Note: the PDK is modified. The flow below ran on ASAP7 with modified .lib files, in which the cells' delays, pin capacitances and power were randomly rescaled. The results are therefore not those of the original ASAP7. The other PDK files (.lef, .gds, wire RC) are unchanged.

### src/rtl/text_pkg.sv
// Shared constants, FSM state type and ROM address helper for the text line renderer.
package text_pkg;

  localparam int unsigned GLYPH_W    = 8;
  localparam int unsigned GLYPH_H    = 16;
  localparam logic [7:0]  CHAR_SPACE = 8'h20;

  typedef enum logic [1:0] {StIdle, StFetch, StShift} state_e;

  // Codes with bit 7 set are rendered blank, but the ROM address stays within 0..127.
  function automatic logic [7:0] rom_addr(input logic [7:0] code);
    return {1'b0, code[6:0]};
  endfunction

endpackage

### src/rtl/text_line_buf.sv
// One-line text buffer: COLS character codes, one write port, one asynchronous read port.
module text_line_buf
  import text_pkg::*;
#(
  parameter int unsigned COLS  = 16,
  parameter int unsigned ADDRW = $clog2(COLS)
) (
  input  logic             clk_i,
  input  logic             rst_i,
  input  logic             wr_en_i,
  input  logic [ADDRW-1:0] wr_addr_i,
  input  logic [7:0]       wr_data_i,
  input  logic [ADDRW-1:0] rd_addr_i,
  output logic [7:0]       rd_data_o
);

  // Sized to the full address space so out-of-range columns need no guard logic.
  localparam int unsigned Depth = 2 ** ADDRW;

  logic [7:0] mem_q [Depth];

  always_ff @(posedge clk_i) begin
    if (rst_i) begin
      for (int i = 0; i < Depth; i++) begin
        mem_q[i] <= CHAR_SPACE;
      end
    end else if (wr_en_i) begin
      mem_q[wr_addr_i] <= wr_data_i;
    end
  end

  assign rd_data_o = mem_q[rd_addr_i];

endmodule

### src/rtl/char_line_renderer.sv
// Walks the text buffer through an external char_rom and serializes each glyph row slice
// into a gap-free MSB-first pixel stream.
module char_line_renderer
  import text_pkg::*;
#(
  parameter int unsigned COLS  = 16,
  parameter int unsigned PIX_W = $clog2(COLS * 8)
) (
  input  logic                    clk_i,
  input  logic                    rst_i,
  input  logic                    start_i,
  input  logic [3:0]              row_i,
  input  logic                    wr_en_i,
  input  logic [$clog2(COLS)-1:0] wr_addr_i,
  input  logic [7:0]              wr_data_i,
  output logic [7:0]              rom_char_o,
  output logic [3:0]              rom_row_o,
  input  logic [7:0]              rom_data_i,
  output logic                    pixel_o,
  output logic                    pixel_valid_o,
  output logic [PIX_W-1:0]        pix_x_o,
  output logic                    busy_o,
  output logic                    done_o
);

  localparam int unsigned     ColW    = $clog2(COLS);
  localparam logic [ColW-1:0] LastCol = ColW'(COLS - 1);

  state_e          state_q;
  logic [ColW-1:0] col_q;
  logic [2:0]      bit_q;
  logic [3:0]      row_q;
  logic [7:0]      shift_q;
  logic            done_q;

  logic [ColW-1:0] rd_addr;
  logic [7:0]      rd_code;
  logic [7:0]      slice;
  logic            prefetch;

  text_line_buf #(
    .COLS  (COLS),
    .ADDRW (ColW)
  ) u_buf (
    .clk_i     (clk_i),
    .rst_i     (rst_i),
    .wr_en_i   (wr_en_i),
    .wr_addr_i (wr_addr_i),
    .wr_data_i (wr_data_i),
    .rd_addr_i (rd_addr),
    .rd_data_o (rd_code)
  );

  always_comb begin
    prefetch   = (state_q == StShift) && (bit_q == 3'd7) && (col_q != LastCol);
    rd_addr    = prefetch ? col_q + ColW'(1) : col_q;
    rom_char_o = CHAR_SPACE;
    if ((state_q == StFetch) || prefetch) begin
      rom_char_o = rom_addr(rd_code);
    end
    slice = rd_code[7] ? 8'h00 : rom_data_i;
  end

  always_ff @(posedge clk_i) begin
    if (rst_i) begin
      state_q <= StIdle;
      col_q   <= '0;
      bit_q   <= '0;
      row_q   <= '0;
      shift_q <= '0;
      done_q  <= 1'b0;
    end else begin
      done_q <= 1'b0;
      unique case (state_q)
        StIdle: begin
          if (start_i) begin
            row_q   <= row_i;
            col_q   <= '0;
            state_q <= StFetch;
          end
        end
        StFetch: begin
          shift_q <= slice;
          bit_q   <= '0;
          state_q <= StShift;
        end
        StShift: begin
          if (bit_q == 3'd7) begin
            bit_q <= '0;
            if (col_q != LastCol) begin
              // Load the next glyph on the last bit so the stream has no gap.
              shift_q <= slice;
              col_q   <= col_q + ColW'(1);
            end else begin
              col_q   <= '0;
              state_q <= StIdle;
              done_q  <= 1'b1;
            end
          end else begin
            shift_q <= {shift_q[6:0], 1'b0};
            bit_q   <= bit_q + 3'd1;
          end
        end
        default: state_q <= StIdle;
      endcase
    end
  end

  always_comb begin
    pixel_valid_o = (state_q == StShift);
    pixel_o       = pixel_valid_o & shift_q[7];
    pix_x_o       = '0;
    if (pixel_valid_o) begin
      pix_x_o = (PIX_W'(col_q) << 3) + PIX_W'(bit_q);
    end
    rom_row_o = row_q;
    busy_o    = (state_q != StIdle);
    done_o    = done_q;
  end

endmodule

### config.mk
export PLATFORM = asap7
export DESIGN_NAME = char_line_renderer
export DESIGN_NICKNAME = d
export VERILOG_FILES = /design/src/rtl/text_pkg.sv /design/src/rtl/text_line_buf.sv /design/src/rtl/char_line_renderer.sv
export SDC_FILE = /design/constraint.sdc
export NUM_CORES = 1
export LEC_CHECK = 0
export BC_NLDM_LIB_FILES = /design/modified/asap7sc7p5t_AO_RVT_FF_nldm_211120.lib /design/modified/asap7sc7p5t_INVBUF_RVT_FF_nldm_220122.lib /design/modified/asap7sc7p5t_OA_RVT_FF_nldm_211120.lib /design/modified/asap7sc7p5t_SIMPLE_RVT_FF_nldm_211120.lib /design/modified/asap7sc7p5t_SEQ_RVT_FF_nldm_220123.lib
export BUFFER_PORTS_ARGS = -buffer_cell BUFx2_ASAP7_75t_R
export CORE_MARGIN = 2
export CORE_UTILIZATION = 50
export CORNER = BC
export CTS_CLUSTER_DIAMETER = 25
export DETAILED_ROUTE_END_ITERATION = 10
export GPL_TIMING_DRIVEN = 1
export HOLD_SLACK_MARGIN = 3.0
export PLACE_DENSITY = 0.77
export SLEW_MARGIN = 40
export SYNTH_ARGS = -nofsm -noshare
export SYNTH_HDL_FRONTEND = slang
export SYNTH_SLANG_ARGS = --single-unit
### constraint.sdc
# times in ps, capacitances in fF
create_clock -name clk_i -period 470 [get_ports clk_i]
set_clock_uncertainty 20 [all_clocks]
set_input_delay 70.5 -clock clk_i [delete_from_list [all_inputs] [get_ports clk_i]]
set_output_delay 70.5 -clock clk_i [all_outputs]
set_load 10 [all_outputs]
### asap7_excerpts/config.mk
# Some lines of asap7/config.mk
# A value set with ?= is a default, which the design's own settings replace.
export DONT_USE_CELLS          = *x1p*_ASAP7* *xp*_ASAP7*
export DONT_USE_CELLS          += SDF* ICG*
export IO_PLACER_H             ?= M4
export IO_PLACER_V             ?= M5
export PLACE_DENSITY ?= 0.60
export MIN_ROUTING_LAYER       ?= M2
export MIN_CLK_ROUTING_LAYER   ?= M4
export MAX_ROUTING_LAYER       ?= M7
### asap7_excerpts/tech.lef
# Some lines of asap7/lef/asap7_tech_1x_201209.lef
LAYER M2
  TYPE ROUTING ;
  DIRECTION HORIZONTAL ;
  WIDTH 0.018 ;
  PITCH 0.045 0.036 ;
END M2
LAYER M3
  TYPE ROUTING ;
  DIRECTION VERTICAL ;
  PITCH 0.036 ;
  WIDTH 0.018 ;
END M3
LAYER M4
  TYPE ROUTING ;
  DIRECTION HORIZONTAL ;
  PITCH 0.048 ;
  WIDTH 0.024 ;
END M4
LAYER M5
  TYPE ROUTING ;
  DIRECTION VERTICAL ;
  PITCH 0.048 ;
  WIDTH 0.024 ;
END M5
LAYER M6
  TYPE ROUTING ;
  DIRECTION HORIZONTAL ;
  PITCH 0.064 ;
  WIDTH 0.032 ;
END M6
LAYER M7
  TYPE ROUTING ;
  DIRECTION VERTICAL ;
  PITCH 0.064 ;
  WIDTH 0.032 ;
  TYPE ROUTING ;
  DIRECTION VERTICAL ;
END M7
# Some lines of asap7/lef/asap7sc7p5t_28_R_1x_220121a.lef
SITE asap7sc7p5t
  CLASS CORE ;
  SIZE 0.054 BY 0.270 ;
END asap7sc7p5t
### asap7_excerpts/setRC.tcl
# Some lines of asap7/setRC.tcl
# Resistance in kohm and capacitance in fF, per um of wire. Final timing uses extracted values instead.
set_layer_rc -layer M2 -resistance 4.62311E-02 -capacitance 1.84542E-01
set_layer_rc -layer M3 -resistance 3.63251E-02 -capacitance 1.53955E-01
set_layer_rc -layer M4 -resistance 2.03083E-02 -capacitance 1.89434E-01
set_layer_rc -layer M5 -resistance 1.93005E-02 -capacitance 1.71593E-01
set_layer_rc -layer M6 -resistance 1.18619E-02 -capacitance 1.76146E-01
set_layer_rc -layer M7 -resistance 1.25311E-02 -capacitance 1.47030E-01
set_wire_rc -signal -resistance 3.23151E-02 -capacitance 1.73323E-01
set_wire_rc -clock -resistance 5.13971E-02 -capacitance 1.44549E-01
### asap7_excerpts/modified/cells.lib
/* Modified .lib (not the original ASAP7 values) */
/* Excerpt of the modified library that the flow read. Cells: for some kinds of gate, the type with
   the most total area after synthesis of run 1. It also covers part of the worst setup path after
   layout of run 1. Some of that path's arcs have their delay table, with only the index points near
   the path's slews and loads. Of an arc's conditions, only those that set its delay on the path are
   kept. The other tables are samples, cut to their first index points. Units and nominal
   conditions, the same in each file, are given once. Everything else is left out. */
/* /design/modified/asap7sc7p5t_AO_RVT_FF_nldm_211120.lib (modified) */
library (asap7sc7p5t_AO_RVT_FF_nldm_211120) {
  delay_model : table_lookup;
  capacitive_load_unit (1,ff);
  leakage_power_unit : "1pW";
  time_unit : "1ps";
  voltage_unit : "1V";
  input_threshold_pct_fall : 50;
  input_threshold_pct_rise : 50;
  nom_voltage : 0.77;
  output_threshold_pct_fall : 50;
  output_threshold_pct_rise : 50;
  slew_lower_threshold_pct_fall : 10;
  slew_lower_threshold_pct_rise : 10;
  slew_upper_threshold_pct_fall : 90;
  slew_upper_threshold_pct_rise : 90;
  lu_table_template (delay_template_7x7_x1) {
    variable_1 : input_net_transition;
    variable_2 : total_output_net_capacitance;
  }
  cell (AO21x1_ASAP7_75t_R) {
    area : 0.08748;
    leakage_power () {
      value : 90.2166;
    }
    pin (Y) {
      direction : output;
      function : "(A1 * A2) + (B)";
      max_capacitance : 46.08;
      timing () {
        related_pin : "B";
        timing_sense : positive_unate;
        timing_type : combinational;
        when : "(!A1 * A2)";
        cell_fall (delay_template_7x7_x1) {
          index_1 ("5, 10");
          index_2 ("0.72, 1.44");
          values ( \
            "16.1848, 18.5424", \
            "17.3888, 19.7482" \
          );
        }
      }
    }
    pin (A1) {
      direction : input;
      capacitance : 0.613808;
    }
    pin (A2) {
      direction : input;
      capacitance : 0.627831;
    }
    pin (B) {
      direction : input;
      capacitance : 0.628118;
    }
  }
}
/* /design/modified/asap7sc7p5t_INVBUF_RVT_FF_nldm_220122.lib (modified) */
library (asap7sc7p5t_INVBUF_RVT_FF_nldm_211120) {
  lu_table_template (delay_template_7x7_x1) {
    variable_1 : input_net_transition;
    variable_2 : total_output_net_capacitance;
  }
  power_lut_template (power_template_7x7_x1) {
    variable_1 : input_transition_time;
    variable_2 : total_output_net_capacitance;
  }
  cell (BUFx2_ASAP7_75t_R) {
    area : 0.0729;
    leakage_power () {
      value : 81.7599;
    }
    pin (Y) {
      direction : output;
      function : "A";
      max_capacitance : 92.16;
      timing () {
        related_pin : "A";
        timing_sense : positive_unate;
        timing_type : combinational;
        cell_fall (delay_template_7x7_x1) {
          index_1 ("10, 20");
          index_2 ("5.76, 11.52, 23.04");
          values ( \
            "20.19, 26.8524, 39.787", \
            "23.2016, 29.8234, 42.7509" \
          );
        }
      }
      internal_power () {
        related_pin : "A";
        rise_power (power_template_7x7_x1) {
          index_1 ("5, 10");
          index_2 ("1.44, 2.88, 5.76");
          values ( \
            "0.346973, 0.362807, 0.379613", \
            "0.336587, 0.350375, 0.366374" \
          );
        }
      }
    }
    pin (A) {
      direction : input;
      capacitance : 0.623205;
    }
  }
  cell (INVx1_ASAP7_75t_R) {
    area : 0.04374;
    leakage_power () {
      value : 40.7702;
    }
    pin (Y) {
      direction : output;
      function : "!A";
      max_capacitance : 46.08;
      timing () {
        related_pin : "A";
        timing_sense : negative_unate;
        timing_type : combinational;
        cell_rise (delay_template_7x7_x1) {
          index_1 ("5, 10");
          index_2 ("0.72, 1.44, 2.88");
          values ( \
            "6.22915, 8.5977, 13.2357", \
            "8.00181, 10.6146, 15.2317" \
          );
        }
      }
    }
    pin (A) {
      direction : input;
      capacitance : 0.587996;
    }
  }
}
/* /design/modified/asap7sc7p5t_OA_RVT_FF_nldm_211120.lib (modified) */
library (asap7sc7p5t_OA_RVT_FF_nldm_211120) {
  lu_table_template (delay_template_7x7_x1) {
    variable_1 : input_net_transition;
    variable_2 : total_output_net_capacitance;
  }
  power_lut_template (power_template_7x7_x1) {
    variable_1 : input_transition_time;
    variable_2 : total_output_net_capacitance;
  }
  cell (OA211x2_ASAP7_75t_R) {
    area : 0.11664;
    pin (Y) {
      direction : output;
      function : "(A1 * B * C) + (A2 * B * C)";
      max_capacitance : 92.16;
      timing () {
        related_pin : "B";
        timing_sense : positive_unate;
        timing_type : combinational;
        when : "(A1 * A2 * C)";
        cell_fall (delay_template_7x7_x1) {
          index_1 ("10, 20, 40");
          index_2 ("1.44, 2.88, 5.76");
          values ( \
            "33.6716, 37.2373, 42.921", \
            "37.5499, 41.1208, 46.8067", \
            "46.1805, 49.7112, 55.3903" \
          );
        }
      }
    }
    pin (A1) {
      direction : input;
      capacitance : 0.432933;
    }
    pin (A2) {
      direction : input;
      capacitance : 0.456335;
    }
    pin (B) {
      direction : input;
      capacitance : 0.349614;
    }
    pin (C) {
      direction : input;
      capacitance : 0.357809;
    }
  }
  cell (OA21x2_ASAP7_75t_R) {
    area : 0.10206;
    leakage_power () {
      value : 156.279;
    }
    pin (Y) {
      direction : output;
      function : "(A1 * B) + (A2 * B)";
      max_capacitance : 92.16;
      internal_power () {
        related_pin : "B";
        when : "(!A1 * A2)";
        rise_power (power_template_7x7_x1) {
          index_1 ("5, 10, 20");
          index_2 ("1.44, 2.88, 5.76");
          values ( \
            "0.322806, 0.337745, 0.354392", \
            "0.314034, 0.327982, 0.345513", \
            "0.306964, 0.316944, 0.323092" \
          );
        }
      }
    }
    pin (A1) {
      direction : input;
      capacitance : 0.494686;
    }
    pin (A2) {
      direction : input;
      capacitance : 0.518792;
    }
    pin (B) {
      direction : input;
      capacitance : 0.509057;
    }
  }
}
/* /design/modified/asap7sc7p5t_SIMPLE_RVT_FF_nldm_211120.lib (modified) */
library (asap7sc7p5t_SIMPLE_RVT_FF_nldm_250407) {
  lu_table_template (delay_template_7x7) {
    variable_1 : input_net_transition;
    variable_2 : total_output_net_capacitance;
  }
  cell (AND3x1_ASAP7_75t_R) {
    area : 0.08748;
    cell_leakage_power : 87.6959;
    leakage_power () {
      value : 87.6959;
    }
    pin (Y) {
      direction : output;
      function : "(A * B * C)";
      max_capacitance : 46.08;
      timing () {
        related_pin : "C";
        timing_sense : positive_unate;
        timing_type : combinational;
        cell_fall (delay_template_7x7) {
          index_1 ("5, 10, 20");
          index_2 ("0.72, 1.44");
          values ( \
            "9.02299, 10.5663", \
            "10.3511, 11.8924", \
            "12.6199, 14.1867" \
          );
        }
      }
    }
    pin (A) {
      direction : input;
      capacitance : 0.594523;
    }
    pin (B) {
      direction : input;
      capacitance : 0.557327;
    }
    pin (C) {
      direction : input;
      capacitance : 0.587329;
    }
  }
  cell (NAND2x1_ASAP7_75t_R) {
    area : 0.08748;
    cell_leakage_power : 128.52;
    leakage_power () {
      value : 128.52;
    }
    pin (Y) {
      direction : output;
      function : "(!A) + (!B)";
      max_capacitance : 46.08;
      timing () {
        related_pin : "B";
        timing_sense : negative_unate;
        timing_type : combinational;
        cell_fall (delay_template_7x7) {
          index_1 ("10, 20, 40");
          index_2 ("0.72, 1.44, 2.88");
          values ( \
            "7.08464, 9.17341, 12.6157", \
            "8.58018, 11.3529, 15.7591", \
            "10.2758, 13.9968, 19.8252" \
          );
        }
      }
    }
    pin (A) {
      direction : input;
      capacitance : 0.938713;
    }
    pin (B) {
      direction : input;
      capacitance : 0.940078;
    }
  }
  cell (NOR2x1_ASAP7_75t_R) {
    area : 0.08748;
    cell_leakage_power : 41.2856;
    leakage_power () {
      value : 41.2856;
    }
    pin (Y) {
      direction : output;
      function : "(!A * !B)";
      max_capacitance : 46.08;
    }
    pin (A) {
      direction : input;
      capacitance : 0.99139;
    }
    pin (B) {
      direction : input;
      capacitance : 1.00481;
    }
  }
  cell (NOR3x1_ASAP7_75t_R) {
    area : 0.16038;
    pin (Y) {
      direction : output;
      function : "(!A * !B * !C)";
      max_capacitance : 46.08;
      timing () {
        related_pin : "B";
        timing_sense : negative_unate;
        timing_type : combinational;
        cell_rise (delay_template_7x7) {
          index_1 ("10, 20, 40");
          index_2 ("1.44, 2.88, 5.76");
          values ( \
            "13.4621, 17.9582, 26.8302", \
            "15.7862, 20.7514, 29.681", \
            "18.9427, 24.8126, 34.9806" \
          );
        }
      }
    }
    pin (A) {
      direction : input;
      capacitance : 1.30606;
    }
    pin (B) {
      direction : input;
      capacitance : 1.27081;
    }
    pin (C) {
      direction : input;
      capacitance : 1.23505;
    }
  }
  cell (OR3x1_ASAP7_75t_R) {
    area : 0.08748;
    cell_leakage_power : 112.122;
    leakage_power () {
      value : 112.122;
    }
    pin (Y) {
      direction : output;
      function : "(A) + (B) + (C)";
      max_capacitance : 46.08;
      timing () {
        related_pin : "C";
        timing_sense : positive_unate;
        timing_type : combinational;
        cell_fall (delay_template_7x7) {
          index_1 ("5, 10, 20");
          index_2 ("0.72, 1.44");
          values ( \
            "15.4035, 17.4059", \
            "16.0934, 18.0949", \
            "17.4215, 19.4138" \
          );
        }
      }
    }
    pin (A) {
      direction : input;
      capacitance : 0.614473;
    }
    pin (B) {
      direction : input;
      capacitance : 0.576396;
    }
    pin (C) {
      direction : input;
      capacitance : 0.607492;
    }
  }
  cell (TIELOx1_ASAP7_75t_R) {
    area : 0.04374;
    cell_leakage_power : 1.279;
    leakage_power () {
      value : 1.279;
    }
    pin (L) {
      direction : output;
      function : "0";
    }
  }
  cell (XNOR2x2_ASAP7_75t_R) {
    area : 0.16038;
    cell_leakage_power : 143.559;
    leakage_power () {
      value : 143.559;
    }
    pin (Y) {
      direction : output;
      function : "(A * B) + (!A * !B)";
      max_capacitance : 92.16;
      timing () {
        related_pin : "A";
        timing_sense : non_unate;
        timing_type : combinational;
        cell_rise (delay_template_7x7) {
          index_1 ("5, 10, 20");
          index_2 ("1.44, 2.88, 5.76");
          values ( \
            "25.2971, 28.0633, 33.0297", \
            "26.7067, 29.4795, 34.4408", \
            "29.1737, 31.943, 36.9172" \
          );
        }
      }
    }
    pin (A) {
      direction : input;
      capacitance : 0.833325;
    }
    pin (B) {
      direction : input;
      capacitance : 0.781042;
    }
  }
}
/* /design/modified/asap7sc7p5t_SEQ_RVT_FF_nldm_220123.lib (modified) */
library (asap7sc7p5t_SEQ_RVT_FF_nldm_220123) {
  lu_table_template (delay_template_7x7) {
    variable_1 : input_net_transition;
    variable_2 : total_output_net_capacitance;
  }
  power_lut_template (passive_power_template_7x1) {
    variable_1 : input_transition_time;
  }
  cell (DFFHQNx1_ASAP7_75t_R) {
    area : 0.2916;
    leakage_power () {
      value : 188.373;
    }
    pin (QN) {
      direction : output;
      function : "IQN";
      max_capacitance : 46.08;
    }
    pin (CLK) {
      direction : input;
      capacitance : 0.448929;
      internal_power () {
        when : "(!D * !QN)";
        fall_power (passive_power_template_7x1) {
          index_1 ("5, 10, 20");
          values ( \
            "1.01461, 1.00642, 0.999135" \
          );
        }
      }
    }
    pin (D) {
      direction : input;
      capacitance : 0.534361;
    }
    ff (IQN,IQNN) {
      clocked_on : "CLK";
      next_state : "!D";
    }
  }
  cell (DFFHQNx2_ASAP7_75t_R) {
    area : 0.30618;
    pin (QN) {
      direction : output;
      function : "IQN";
      max_capacitance : 92.16;
      timing () {
        related_pin : "CLK";
        timing_sense : non_unate;
        timing_type : rising_edge;
        cell_fall (delay_template_7x7) {
          index_1 ("10, 20");
          index_2 ("1.44, 2.88, 5.76");
          values ( \
            "55.5481, 61.02, 69.762", \
            "59.2119, 64.6829, 73.424" \
          );
        }
      }
    }
    pin (CLK) {
      direction : input;
      capacitance : 0.448885;
    }
    pin (D) {
      direction : input;
      capacitance : 0.534536;
    }
    ff (IQN,IQNN) {
      clocked_on : "CLK";
      next_state : "!D";
    }
  }
}
Results with the modified .lib:
After elaboration in Yosys (flattened, before gate mapping)
Memory sizes are Yosys's and may differ from the RTL's.
Cells that the tools add are included.
Storage, ports and cells
  register bits after elaboration: 22
  bits in latches: 0
  bits in writable memories: 128
  ROM bits: 0
  output and inout bits: 23
  memories kept: 1
Operators by class
  add/sub/neg operators: 3
  multiply operators: 0
  div/mod/pow operators: 0
  magnitude comparators: 0
  equal/unequal tests: 8
  shift operators: 0
  multiplexer cells: 26
  bitwise logic cells: 3
  reduce and logical (&&, ||, !) cells: 13
Memories
  u_buf.mem_q: words 16, bits a word 8, rd ports 1, clocked after Yosys merged registers in 0, wr ports 16, line text_line_buf.sv:20  | logic [7:0] mem_q [Depth];
Operators with widths (count)
  2-to-1 mux 8 bit: 4
  2-to-1 mux 4 bit: 5
  case mux 8 bit (2 select lines): 1
  2-to-1 mux 7 bit: 2
  case mux 4 bit (2 select lines): 1
  OR reduction 8 bit: 1
  adder 7 x 3 -> 7 bit: 1
  2-to-1 mux 1 bit: 7
  2-to-1 mux 2 bit: 3
  case mux 2 bit (3 select lines): 1
  case mux 3 bit (2 select lines): 1
  AND reduction 3 bit: 2
  nonzero test 2 bit: 3
  adder 4 x 1 -> 4 bit, second input constant: 1
  inequality test 2 bit, second input constant: 2
  inequality test 4 bit, second input constant: 1
  AND reduction 2 bit: 2
  adder 3 x 1 -> 3 bit, second input constant: 1
  == test 3 bit, second input constant: 1
  2-to-1 mux 3 bit: 1
  inequality test 3 x 2 -> 1 bit, second input constant: 1
  OR reduction 3 bit: 1
  == test 2 x 1 -> 1 bit, second input constant: 1
  == test 2 bit, second input constant: 1
  other kinds (6): 8

Longest topological paths before layout
Gate-level depths: netlist of run 1.
An unclocked memory read counts as a cell.
  depth in word-level cells: 9
  gate-level depth with buffers: 11
  depth with buffers taken out: 8

Cells and area by module
Synthesis of run 1 repeated with hierarchy kept, for this count alone.
Unflattened totals
  cells, all modules: 949
  area total of the unflattened synthesis: 117.573 sq um
By module, submodules not included
  text_line_buf: instances 1, cells each 775, area an instance 97.147 sq um, sequential area each 37.325 sq um
  char_line_renderer: instances 1, cells each 174, area an instance 20.427 sq um, sequential area each 6.415 sq um

Worst setup path after synthesis of run 1
No wires, ideal clock.
  kind: flip-flop to output port
  start: register col_q[1]
  end: output port rom_char_o[2]
  arrival: 286.1 ps
  required time: 379.5 ps
  path slack: 93.4 ps
  cell stages (with the launch flop): 12
  buffers on the path: 3
  cell sequence: DFFHQNx1 BUFx2 INVx2 OA21x2 AO21x1 BUFx2 BUFx2 NAND2x1 OA211x2 OR3x1 AND3x1 AO21x1
On the way
  word-level cells in the longest chain between the ends: 5
RTL lines
  start: declaration: line char_line_renderer.sv:30  | logic [ColW-1:0] col_q;
  start signal: assignment: line char_line_renderer.sv:93  | col_q <= col_q + ColW'(1);
  parallel branches: the longest is 4 deep, another holds memory read (16 x 8 bit)
  2-to-1 mux 7 bit (*): line char_line_renderer.sv:58  | if ((state_q == StFetch) || prefetch) begin
  end: declaration: line char_line_renderer.sv:16  | output logic [7:0] rom_char_o,
Every way passes the cells marked *.

Final worst setup path of run 1
  start: register bit_q[0]
  end: output port rom_char_o[4]
On the way
  word-level cells in the longest chain between the ends: 6
RTL lines
  start: declaration: line char_line_renderer.sv:31  | logic [2:0] bit_q;
  start signal: assignment: line char_line_renderer.sv:101  | bit_q <= bit_q + 3'd1;
  == test 3 bit (*): line char_line_renderer.sv:55  | prefetch = (state_q == StShift) && (bit_q == 3'd7) && (col_q != LastCol);
  logical AND 1 bit (*) (2 in a row): line char_line_renderer.sv:55
  2-to-1 mux 4 bit: line char_line_renderer.sv:56  | rd_addr = prefetch ? col_q + ColW'(1) : col_q;
  memory read (16 x 8 bit)
  2-to-1 mux 7 bit (*): line char_line_renderer.sv:58
Every way passes the cells marked *; elsewhere a longest branch is shown, timed or not.

The excerpt's cells in the synthesized netlist of run 1
Cells by type
  DFFHQNx1: count 150, total area 43.740 sq um
  OA21x2: count 128, total area 13.064 sq um
  BUFx2: count 76, total area 5.540 sq um
  NAND2x1: count 56, total area 4.899 sq um
  OA211x2: count 41, total area 4.782 sq um
  AND3x1: count 54, total area 4.724 sq um
  AO21x1: count 48, total area 4.199 sq um
  INVx1: count 81, total area 3.543 sq um
  OR3x1: count 39, total area 3.412 sq um
  NOR2x1: count 10, total area 0.875 sq um
  NOR3x1: count 2, total area 0.321 sq um
  XNOR2x2: count 1, total area 0.160 sq um
  TIELOx1: count 1, total area 0.044 sq um
  other types (25): count 204, total area 25.005 sq um
  total: count 891, total area 114.307 sq um

Cell delays on the worst setup path of the routed design of run 1
Extracted parasitics: loads include the wires, and delays are computed at the effective capacitance, not at the whole load.
Start of the path
  kind: flip-flop to output port
  launch clock arrival: 60.5 ps
Arc by arc
  DFFHQNx2: pins CLK to QN, edges rise to fall, wire delay to the input 0.0 ps, input slew 11.3 ps, output load 4.64 fF, cell delay 66.7 ps, output arrival 127.2 ps
  NOR3x1: pins B to Y, edges fall to rise, wire delay to the input 0.3 ps, input slew 35.9 ps, output load 4.14 fF, cell delay 28.1 ps, output arrival 155.6 ps
  AND4x1: pins D to Y, edges rise to rise, wire delay to the input 0.2 ps, input slew 42.4 ps, output load 4.47 fF, cell delay 29.1 ps, output arrival 184.9 ps
  AO21x2: pins A2 to Y, edges rise to rise, wire delay to the input 0.5 ps, input slew 26.9 ps, output load 12.67 fF, cell delay 37.1 ps, output arrival 222.5 ps
  BUFx6f: pins A to Y, edges rise to rise, wire delay to the input 4.4 ps, input slew 50.2 ps, output load 19.91 fF, cell delay 25.0 ps, output arrival 251.9 ps
  NAND2x1: pins B to Y, edges rise to fall, wire delay to the input 7.1 ps, input slew 33.1 ps, output load 0.70 fF, cell delay 9.6 ps, output arrival 268.6 ps
  OA211x2: pins B to Y, edges fall to fall, wire delay to the input 0.1 ps, input slew 12.5 ps, output load 0.76 fF, cell delay 33.0 ps, output arrival 301.6 ps
  OR3x1: pins C to Y, edges fall to fall, wire delay to the input 0.1 ps, input slew 11.7 ps, output load 0.63 fF, cell delay 16.1 ps, output arrival 317.7 ps
  AND3x1: pins C to Y, edges fall to fall, wire delay to the input 0.0 ps, input slew 6.6 ps, output load 0.74 fF, cell delay 9.5 ps, output arrival 327.2 ps
  AO21x1: pins B to Y, edges fall to fall, wire delay to the input 0.1 ps, input slew 5.2 ps, output load 1.32 fF, cell delay 18.1 ps, output arrival 345.4 ps
  BUFx2: pins A to Y, edges fall to fall, wire delay to the input 0.2 ps, input slew 10.9 ps, output load 10.40 fF, cell delay 24.7 ps, output arrival 370.3 ps
At the end point
  arrival: 372.1 ps
  required time: 379.5 ps
  path slack: 7.4 ps

Results with the modified .lib:
==> impl_metrics.csv, run 1 <==
group,metric,value,unit
timing,max_slew_margin,0.601,
global_route,globalRouteOverflowTotal,0,
logic_synthesis,ys_types,38,
timing,post-route-period-util,0.984,
power,power_density,11100,nW/um^2
floorplan,core-area,224,sq um
timing,finalWorstPathRequiredPeriod,463,ps
logic_synthesis,ys_seq_elements,150,
clock_tree,numCtsBuffers,17,
floorplan,io_pins,51,
logic_synthesis,sequential_cell_area_fraction_in_the_yosys_report,0.383,
logic_synthesis,synth_comb_area_leader,"compound AO/OA/AOI/OAI gates",
logic_synthesis,synth_ff_type,"DFFHQNx1_ASAP7_75t_R",
finish,final_nets,915,
drt,num_vias,8243,
status,status,"finished, final reports clean",
finish,final_area,121,sq um
drt,via_per_inst,8.16,
timing,fmax,2.16,GHz
worst_setup_path,endpoint_class_of_the_critical_path,"output pin",
power,total_power,1.35,mW
drt,wire_per_inst,2.48,um
logic_synthesis,netlist_instances,891,
logic_synthesis,yosys.area_share.simple,0.174,
logic_synthesis,number_of_nets_in_the_synthesized_netlist,919,
clock_tree,clockBufferDepth,2,
timing,finalSetupViolations,0,
clock_tree,numClockSinks,150,
drt,route.detailed.drc,0,
clock_tree,clock_latency,61,ps
placed_design,globalplace.congestion,0.572,
clock_tree,clkTransAtPathRegs,11,ps
logic_synthesis,avgSynthCellArea,0.128,sq um
logic_synthesis,synth_xor_xnor_area_share,0.00140,
floorplan,initial_core_util,0.511,
finish,antenna-diode-count,0,
worst_setup_path,critical_path_peak_fanout,25,
worst_setup_path,worstPathCellList,"NOR3x1 -> AND4x1 -> AO21x2 -> BUFx6f -> NAND2x1 -> OA211x2 -> OR3x1 -> AND3x1 -> AO21x1 -> BUFx2",
drt,totalWireLength,2.50,mm
logic_synthesis,synth_compound_area_frac,0.349,
floorplan,std_cell_rows,55,
timing,transition_time_at_the_pin_with_the_least_slew_margin,128,ps
worst_setup_path,cpPeakStageDelay,67,ps
worst_setup_path,worst_path_max_delay_cell,"DFFHQNx2_ASAP7_75t_R",
finish,layout-drive-gt1-share,0.347,
worst_setup_path,cp.arrival,372,ps
placed_design,dp_hpwl,1.65,mm
logic_synthesis,post_synth_instance_area,114,sq um
power,power_leakage,106,nW
finish,layout_commonest_cell,"DFFHQNx1_ASAP7_75t_R",
worst_setup_path,cp_data_required_time,380,ps
clock_tree,cts-htree-levels,4,
floorplan,dieArea,366,sq um
finish,filler_cell_count_in_the_final_layout,1135,
job,maxCapViolCount,0,
power,ir_drop,3.54,mV
worst_setup_path,crit_type,"reg -> out",
logic_synthesis,synth_warnings,1,
finish,final_cell_mix,"146 x DFFHQNx1_ASAP7_75t_R, 128 x OA21x2_ASAP7_75t_R, 89 x OAI21x1_ASAP7_75t_R",
global_route,first_global_vias,7108,
worst_setup_path,critical_path.startpoint_type,"register",
drt,initialDrtViolationCount,359,
drt,drt_pass1_iterations,5,
clock_tree,tritoncts,"built",
timing,maxSlewViolCount,0,
global_route,track_usage,0.0790,
timing,setup_total_negative_slack,0,ps
worst_setup_path,timing.critical_path.max_delay_family,"simple AND/OR/NAND/NOR gates",
global_route,grt_pass1_wl,3.74,mm
finish,utilization,0.543,
worst_setup_path,timing.critical_path.buf_inv,2,
timing,finalHoldViolations,0,
hold_path,hold_path_class,"in -> reg",
worst_setup_path,rrSetupSlack,107,ps
drt,drt.antenna.violating_nets,0,
logic_synthesis,post_synth_fa_ha_maj_area_fraction,0,
logic_synthesis,postSynth.asyncResetShare,0,
finish,layout-area-overhead-vs-synth,6.25,%
global_route,grt_max_degree,65,
clock_tree,cts_root_buffer,"BUFx4_ASAP7_75t_R",
floorplan,dieWidth,19.1,um
placed_design,placedInstanceArea,115,sq um
placed_design,count_of_input_and_output_buffers,49,
floorplan,dieHeight,19.1,um
==> power breakdown <==
part / switching, mW / internal [mW] / total, mW
registers: 0.00898 / 0.697 / 0.706
clock network: 0.203 / 0.338 / 0.541
logic: 0.0521 / 0.0545 / 0.107
total: 0.264 / 1.09 / 1.35
==> path summary, 6_finish.rpt <==
| kind | cells after the start | to | start |
|---|---|---|---|
| setup reg to reg | 8 | shift_q[1]$_SDFFE_PP0P_ | col_q[2]$_SDFFE_PP0P_ |
| hold reg to reg | 2 | u_buf.mem_q[5][2]$_SDFFCE_PN0P_ | u_buf.mem_q[5][2]$_SDFFCE_PN0P_ |
| hold / removal | 3 | shift_q[0]$_SDFFE_PP0P_ | rom_data_i[0] |
| setup / recovery | 10 | rom_char_o[4] | bit_q[0]$_SDFFE_PP0P_ |
==> stage by stage <==
| stage | setup WS, ps | instances | hold WS, ps |
|---|---|---|---|
| after detailed placement | 60.6 | 974 | 39.4 |
| after CTS | 3.32 | 1006 | 4.51 |
| final | 7.35 | 1010 | 6.79 |
| after global routing | -0.219 | 1010 | 4.54 |
| after global placement | 58.7 | 974 | 38.9 |
| after floorplan | 93.4 | 891 | 36.2 |
==> final cells by class <==
class                           count  area (sq um)  area share
Clock buffer                       17          3.37      0.0277
Inverter                           83          3.69      0.0304
Tap cell                          110          3.21      0.0264
Multi-Input combinational cell    571          60.3       0.496
Clock inverter                     15          1.91      0.0157
Timing Repair Buffer               63          5.18      0.0426
Tie cell                            1        0.0437    0.000360
Sequential cell                   150          43.8       0.361
==> metal layers <==
layer / routed length [um] / track usage / part of all wire / vias to the layer above
M7: 0 / 0 / 0 / -
M6: 0 / 0 / 0 / 0
M5: 48 / 0.0180 / 0.019 / 0
M4: 291 / 0.0215 / 0.12 / 67
M3: 1200 / 0.152 / 0.48 / 588
M2: 962 / 0.193 / 0.38 / 4447
M1: - / - / - / 3141
==> worst min-delay path, delay by kind of cell <==
kind	cells	cell delay [ps]
compound gates	1	14
buf+inv	1	10
simple gates	1	8
==> Yosys cell counts, drive strengths merged, types with 11 or more instances <==
cell,instances,area (sq um)
OR3,40,3.51
OAI21,89,10.4
OA211,41,4.78
AND3,54,4.72
DFFHQN,150,43.7
OA21,128,13.1
BUF,88,6.88
AO221,26,3.79
AO21,48,4.20
AND4,11,1.14
INV,83,3.66
AND2,13,1.20
NAND2,57,5.04
==> logic make-up after synthesis <==
group                     Yosys count
and+or+nand+nor                   212
other                               1
AOI/OAI and AO/OA                 356
DFF                               150
xor gates and xnor gates            1
buffers and inverters             171
==> repair_timing <==
action / 4_1_cts / 5_1_grt
endpoints found under the setup margin: 7 / 7
gates resized for setup: 4 / 4
cloned: 0 / 2
pin swaps: 0 / 1
setup buffers: 0 / 1
hold buffers: 0 / 0
==> state kept, by name, indices dropped and copies added (netlist names) <==
name and cells:
rom_row_o 4, state_q 2, u_buf.mem_q 128, col_q 4
shift_q 8, done_o 1, bit_q 3
Power figures use the tool's default switching activity.
==> inputs of run 2 (changes only) <==
Settings changed: CORE_UTILIZATION 50 to 56.
Results with the modified .lib:
==> run 2 against run 1 <==
Against the previous run:
- sequential cell count stayed put
- cell area hardly changed
- setup slack lost 2.7 ps
- sequential power about the same
- largest cell class unchanged
- fmax decreased by 0.58%
- largest power group unchanged
- via count grew 0.55%
==> impl_metrics.csv, run 2 (synthesis results as in run 1) <==
group,metric,value,unit
status,status,"finished, final reports clean",
finish,antenna-diode-count,0,
drt,num_vias,8288,
finish,registers.top_by_ff_count,"u_buf.mem_q",
placed_design,placedInstanceArea,115,sq um
power,power_density,11400,nW/um^2
timing,transition_time_at_the_pin_with_the_least_slew_margin,306,ps
clock_tree,numClockSinks,150,
floorplan,dieWidth,18.3,um
worst_setup_path,timing.critical_path.max_delay_family,"compound AO/OA/AOI/OAI gates",
global_route,first_global_vias,7078,
clock_tree,cts_root_buffer,"BUFx4_ASAP7_75t_R",
power,total_power,1.38,mW
global_route,track_usage,0.0858,
drt,initialDrtViolationCount,301,
worst_setup_path,cp_data_required_time,380,ps
floorplan,io_pins,51,
drt,wl_m2,959,um
floorplan,std_cell_rows,52,
timing,finalSetupViolations,0,
drt,m3_length,1.18,mm
worst_setup_path,timing.critical_path.buf_inv,2,
power,share_comb_of_total_power,0.077,
floorplan,initial_core_util,0.573,
worst_setup_path,crit_type,"reg -> out",
global_route,grt_pass1_wl,3.78,mm
worst_setup_path,endpoint_class_of_the_critical_path,"output pin",
finish,largest_register_ffs,128,
finish,final_area,121,sq um
finish,layout-area-overhead-vs-synth,6.17,%
drt,highest_layer,"M5",
power,seq_power_share,0.510,
placed_design,count_of_input_and_output_buffers,49,
finish,biggestRegsByFlops,"u_buf.mem_q x128, shift_q x8",
worst_setup_path,cp.arrival,375,ps
finish,layout-drive-gt1-share,0.353,
floorplan,dieArea,334,sq um
worst_setup_path,worst_path_max_delay_cell,"DFFHQNx2_ASAP7_75t_R",
power,swShare,0.180,
drt,drt.antenna.violating_nets,0,
power,power_leakage,107,nW
finish,layout_commonest_cell,"DFFHQNx1_ASAP7_75t_R",
drt,drt_pass1_iterations,4,
timing,maxSlewViolCount,0,
drt,wire_per_inst,2.45,um
worst_setup_path,worstPathCellList,"NOR3x2 -> AND4x2 -> OAI21x1 -> BUFx3 -> OA211x2 -> OR3x1 -> AND3x1 -> AO21x1 -> BUFx2",
timing,post-route-period-util,0.990,
clock_tree,cts-htree-levels,4,
placed_design,globalplace.congestion,0.580,
timing,fmax,2.15,GHz
power,intPower,1.14,mW
placed_design,dp_hpwl,1.62,mm
worst_setup_path,cpPeakStageDelay,71,ps
clock_tree,tritoncts,"built",
finish,final_nets,920,
timing,finalWorstPathRequiredPeriod,465,ps
timing,finalHoldViolations,0,
finish,final_cell_mix,"144 x DFFHQNx1_ASAP7_75t_R, 128 x OA21x2_ASAP7_75t_R, 89 x OAI21x1_ASAP7_75t_R",
drt,via_per_inst,8.22,
clock_tree,clock_latency,61,ps
clock_tree,numCtsBuffers,17,
clock_tree,clkTransAtPathRegs,13,ps
timing,max_slew_margin,0.0431,
worst_setup_path,critical_path.startpoint_type,"register",
power,net_switching_power_figure,0.249,mW
job,maxCapViolCount,0,
worst_setup_path,critical_path_peak_fanout,18,
power,power.clock.fraction,0.413,
floorplan,dieHeight,18.3,um
global_route,globalRouteOverflowTotal,0,
global_route,grt_max_degree,87,
power,ir_drop,3.93,mV
drt,route.detailed.drc,0,
hold_path,hold_path_class,"in -> reg",
drt,m4_wirelength,274,um
drt,totalWireLength,2.47,mm
floorplan,core-area,199,sq um
clock_tree,clockBufferDepth,2,
[run 2: changes by cell type in the layout (fill, tap and decap cells not counted), moves of 2 or more]
| cell | change |
|---|---|
| BUFx3_ASAP7_75t_R | +6 |
| BUFx6f_ASAP7_75t_R | +6 |
| DFFHQNx2_ASAP7_75t_R | +2 |
| DFFHQNx1_ASAP7_75t_R | -2 |
| INVx3_ASAP7_75t_R | -3 |
[run 2: worst paths after layout]
kind,startpoint,end,slack [ps],depth (start not counted)
hold reg to reg,u_buf.mem_q[11][4]$_SDFFCE_PN0P_,u_buf.mem_q[11][4]$_SDFFCE_PN0P_,40,2
setup / recovery,bit_q[0]$_SDFFE_PP0P_,rom_char_o[0],5,9
setup reg to reg,col_q[1]$_SDFFE_PP0P_,shift_q[1]$_SDFFE_PP0P_,105,10
hold / removal,row_i[3],rom_row_o[3]$_SDFFE_PP0P_,10,2
[run 2: stage by stage]
stage / hold slack, ps / cells / TNS [ps] / worst slack [ps] / utilization
2_1_floorplan: 36.2 / 891 / 0 / 93.4 / -
3_3_place_gp: 38.9 / 967 / 0 / 56.6 / 0.578
3_5_place_dp: 39.2 / 967 / 0 / 57.0 / 0.578
4_1_cts: 8.16 / 999 / 0 / 0.530 / 0.603
5_1_grt: 6.85 / 1008 / -0.604 / -0.604 / 0.609
6_report: 9.68 / 1008 / 0 / 4.65 / 0.609
[run 2: layout make-up]
type                    count  area [sq um]
inverters                  83          3.69
multi-input cells         570          60.3
well taps                 104          3.03
flip-flops and latches    150          43.8
tie cells                   1        0.0437
repair buffers             69          5.55
clock buffers              22          4.13
fillers                  1029          78.0
clock inverters             9         0.787
[run 2: what timing repair did]
item	in CTS	in global routing
gates cloned	0	1
endpoints found under the hold margin	1	0
pin swaps	0	1
resized for setup	3	8
setup buffers	0	8
hold buffers	1	0
setup endpoints to repair	7	7
[run 2: power groups by stage]
stage / logic, mW / registers, mW / clock network [mW]
final: 0.107 / 0.707 / 0.571
after global routing: 0.110 / 0.707 / 0.587
after global placement: 0.104 / 0.727 / 0
after CTS: 0.105 / 0.707 / 0.570
after floorplan: 0.0961 / 0.726 / 0
after detailed placement: 0.104 / 0.727 / 0
[run 2: metal layers]
metal	GRT usage	vias to the layer above
M5	0.0173	0
M1	-	3147
M4	0.0259	63
M6	0	0
M7	0	-
M2	0.211	4519
M3	0.164	559
==> inputs of run 3 (changes only) <==
Settings changed: CTS_BUF_LIST set to BUFx8_ASAP7_75t_R BUFx16f_ASAP7_75t_R, SKIP_LAST_GASP set to 1.
Results with the modified .lib:
==> run 3 against run 2 <==
Against the previous run:
- critical path depth unchanged
- die area is the same
- critical path type unchanged
- fmax rose by 0.44%
- critical endpoint unchanged
- total power grew 13%
- clock power increased by 30%
==> impl_metrics.csv, run 3 (synthesis results as in run 1) <==
group,metric,value,unit
placed_design,dp_hpwl,1.62,mm
timing,max_slew_margin,0.113,
timing,finalWorstSetupSlack,6.70,ps
worst_setup_path,rrSetupSlack,104,ps
floorplan,dieWidth,18.3,um
timing,finalHoldViolations,0,
clock_tree,total_of_hold_buffers_inserted_after_clock_tree_synthesis,0,
worst_setup_path,cp_data_required_time,380,ps
clock_tree,clkTransAtPathRegs,10,ps
drt,totalWireLength,2.47,mm
finish,largest_register_ffs,128,
finish,registers.top_by_ff_count,"u_buf.mem_q",
global_route,grt_pass1_wl,3.79,mm
floorplan,initial_core_util,0.573,
drt,m3_length,1.18,mm
timing,transition_time_at_the_pin_with_the_least_slew_margin,284,ps
finish,cell_count_final_fillers_out,1005,
timing,setup_total_negative_slack,0,ps
timing,hold_slack,8.27,ps
timing,grt_setup_unrepaired,"yes",
power,net_switching_power_figure,0.274,mW
worst_setup_path,cp.arrival,373,ps
timing,finalSetupViolations,0,
finish,layout_commonest_cell,"DFFHQNx1_ASAP7_75t_R",
finish,final_nets,917,
power,power.clock.fraction,0.477,
worst_setup_path,critical_path.startpoint_type,"register",
power,ir_drop,4.54,mV
worst_setup_path,worst_path_max_delay_cell,"DFFHQNx2_ASAP7_75t_R",
placed_design,pre_cts_slack,57.0,ps
finish,layout-drive-gt1-share,0.350,
global_route,grt_max_degree,87,
timing,finalWorstPathRequiredPeriod,463,ps
drt,via_per_inst,8.28,
finish,biggestRegsByFlops,"u_buf.mem_q x128, shift_q x8",
finish,layout-area-overhead-vs-synth,7.22,%
placed_design,globalplace.congestion,0.580,
floorplan,std_cell_rows,52,
drt,route.detailed.drc,0,
timing,post-route-period-util,0.986,
clock_tree,tritoncts,"built",
power,intPower,1.29,mW
drt,wire_per_inst,2.46,um
finish,antenna-diode-count,0,
power,power_density,12700,nW/um^2
job,maxCapViolCount,0,
finish,final_cell_mix,"144 x DFFHQNx1_ASAP7_75t_R, 128 x OA21x2_ASAP7_75t_R, 89 x OAI21x1_ASAP7_75t_R",
power,share_comb_of_total_power,0.068,
worst_setup_path,worstPathCellList,"NOR3x1 -> AND4x2 -> OAI21x1 -> BUFx3 -> OA211x2 -> OR3x1 -> AND3x1 -> AO21x1 -> BUFx2",
worst_setup_path,endpoint_class_of_the_critical_path,"output pin",
floorplan,core-area,199,sq um
clock_tree,cts-htree-levels,4,
drt,num_vias,8317,
status,status,"finished, final reports clean",
drt,initialDrtViolationCount,347,
floorplan,dieHeight,18.3,um
hold_path,hold_path_class,"in -> reg",
power,seq_power_share,0.455,
power,power_leakage,108,nW
placed_design,dp.cells,967,
timing,fmax,2.16,GHz
drt,drt.antenna.violating_nets,0,
global_route,track_usage,0.0865,
global_route,globalRouteOverflowTotal,0,
drt,highest_layer,"M5",
worst_setup_path,critical_path_peak_fanout,18,
drt,drt_pass1_iterations,4,
worst_setup_path,crit_type,"reg -> out",
clock_tree,numCtsBuffers,17,
clock_tree,clock_latency,59,ps
clock_tree,cts_root_buffer,"BUFx8_ASAP7_75t_R",
drt,wl_m2,969,um
placed_design,count_of_input_and_output_buffers,49,
worst_setup_path,cpPeakStageDelay,66,ps
clock_tree,numClockSinks,150,
floorplan,io_pins,51,
drt,m4_wirelength,264,um
clock_tree,clockBufferDepth,2,
power,swShare,0.176,
floorplan,dieArea,334,sq um
timing,maxSlewViolCount,0,
global_route,first_global_vias,7097,
## run 3: area by class of cell
type                            count  area (sq um)
Clock inverter                     13          1.02
Timing Repair Buffer               66          5.29
Tie cell                            1        0.0437
Clock buffer                       18          5.48
Multi-Input combinational cell    570          60.2
Inverter                           83          3.70
Fill cell                        1001          76.8
Tap cell                          104          3.03
Sequential cell                   150          43.8
## run 3: final timing paths
check / to / startpoint / cells after the start
min reg2reg: u_buf.mem_q[11][4]$_SDFFCE_PN0P_ / u_buf.mem_q[11][4]$_SDFFCE_PN0P_ / 2
min: shift_q[0]$_SDFFE_PP0P_ / rom_data_i[0] / 3
max reg2reg: shift_q[1]$_SDFFE_PP0P_ / col_q[1]$_SDFFE_PP0P_ / 10
max: rom_char_o[0] / bit_q[0]$_SDFFE_PP0P_ / 9
## run 3: metrics by stage
| step | util | power (mW) | instance area (sq um) |
|---|---|---|---|
| 3_3_place_gp | 0.578 | 0.831 | 115 |
| 6_report | 0.615 | 1.56 | 123 |
| 2_1_floorplan | - | 0.822 | 114 |
| 4_1_cts | 0.610 | 1.56 | 122 |
| 5_1_grt | 0.615 | 1.58 | 123 |
| 3_5_place_dp | 0.578 | 0.831 | 115 |
## run 3: critical path: cells and delay by family, from the launching register on
family	cells	cell delay (ps)
AND/OR/NAND/NOR	4	89
flip-flops	1	66
AO/OA/AOI/OAI	3	90
buffers and inverters	2	57
## run 3: power by group through the flow
| stage | logic (mW) | clock network (mW) | registers (mW) |
|---|---|---|---|
| floorplan | 0.0961 | 0 | 0.726 |
| global placement | 0.104 | 0 | 0.727 |
| detailed placement | 0.104 | 0 | 0.727 |
| CTS | 0.105 | 0.744 | 0.710 |
| global route | 0.110 | 0.763 | 0.709 |
| finish | 0.107 | 0.744 | 0.709 |
## run 3: metal layers
metal,track usage,up-vias
M7,0,-
M6,0,0
M5,0.0194,0
M4,0.0269,62
M3,0.165,561
M2,0.210,4552
M1,-,3142
## run 3: timing repair
item | 4_1_cts | 5_1_grt
endpoints found under the setup margin | 6 | 7
gates cloned | 0 | 1
resized for setup | 1 | 8
setup buffers | 0 | 6
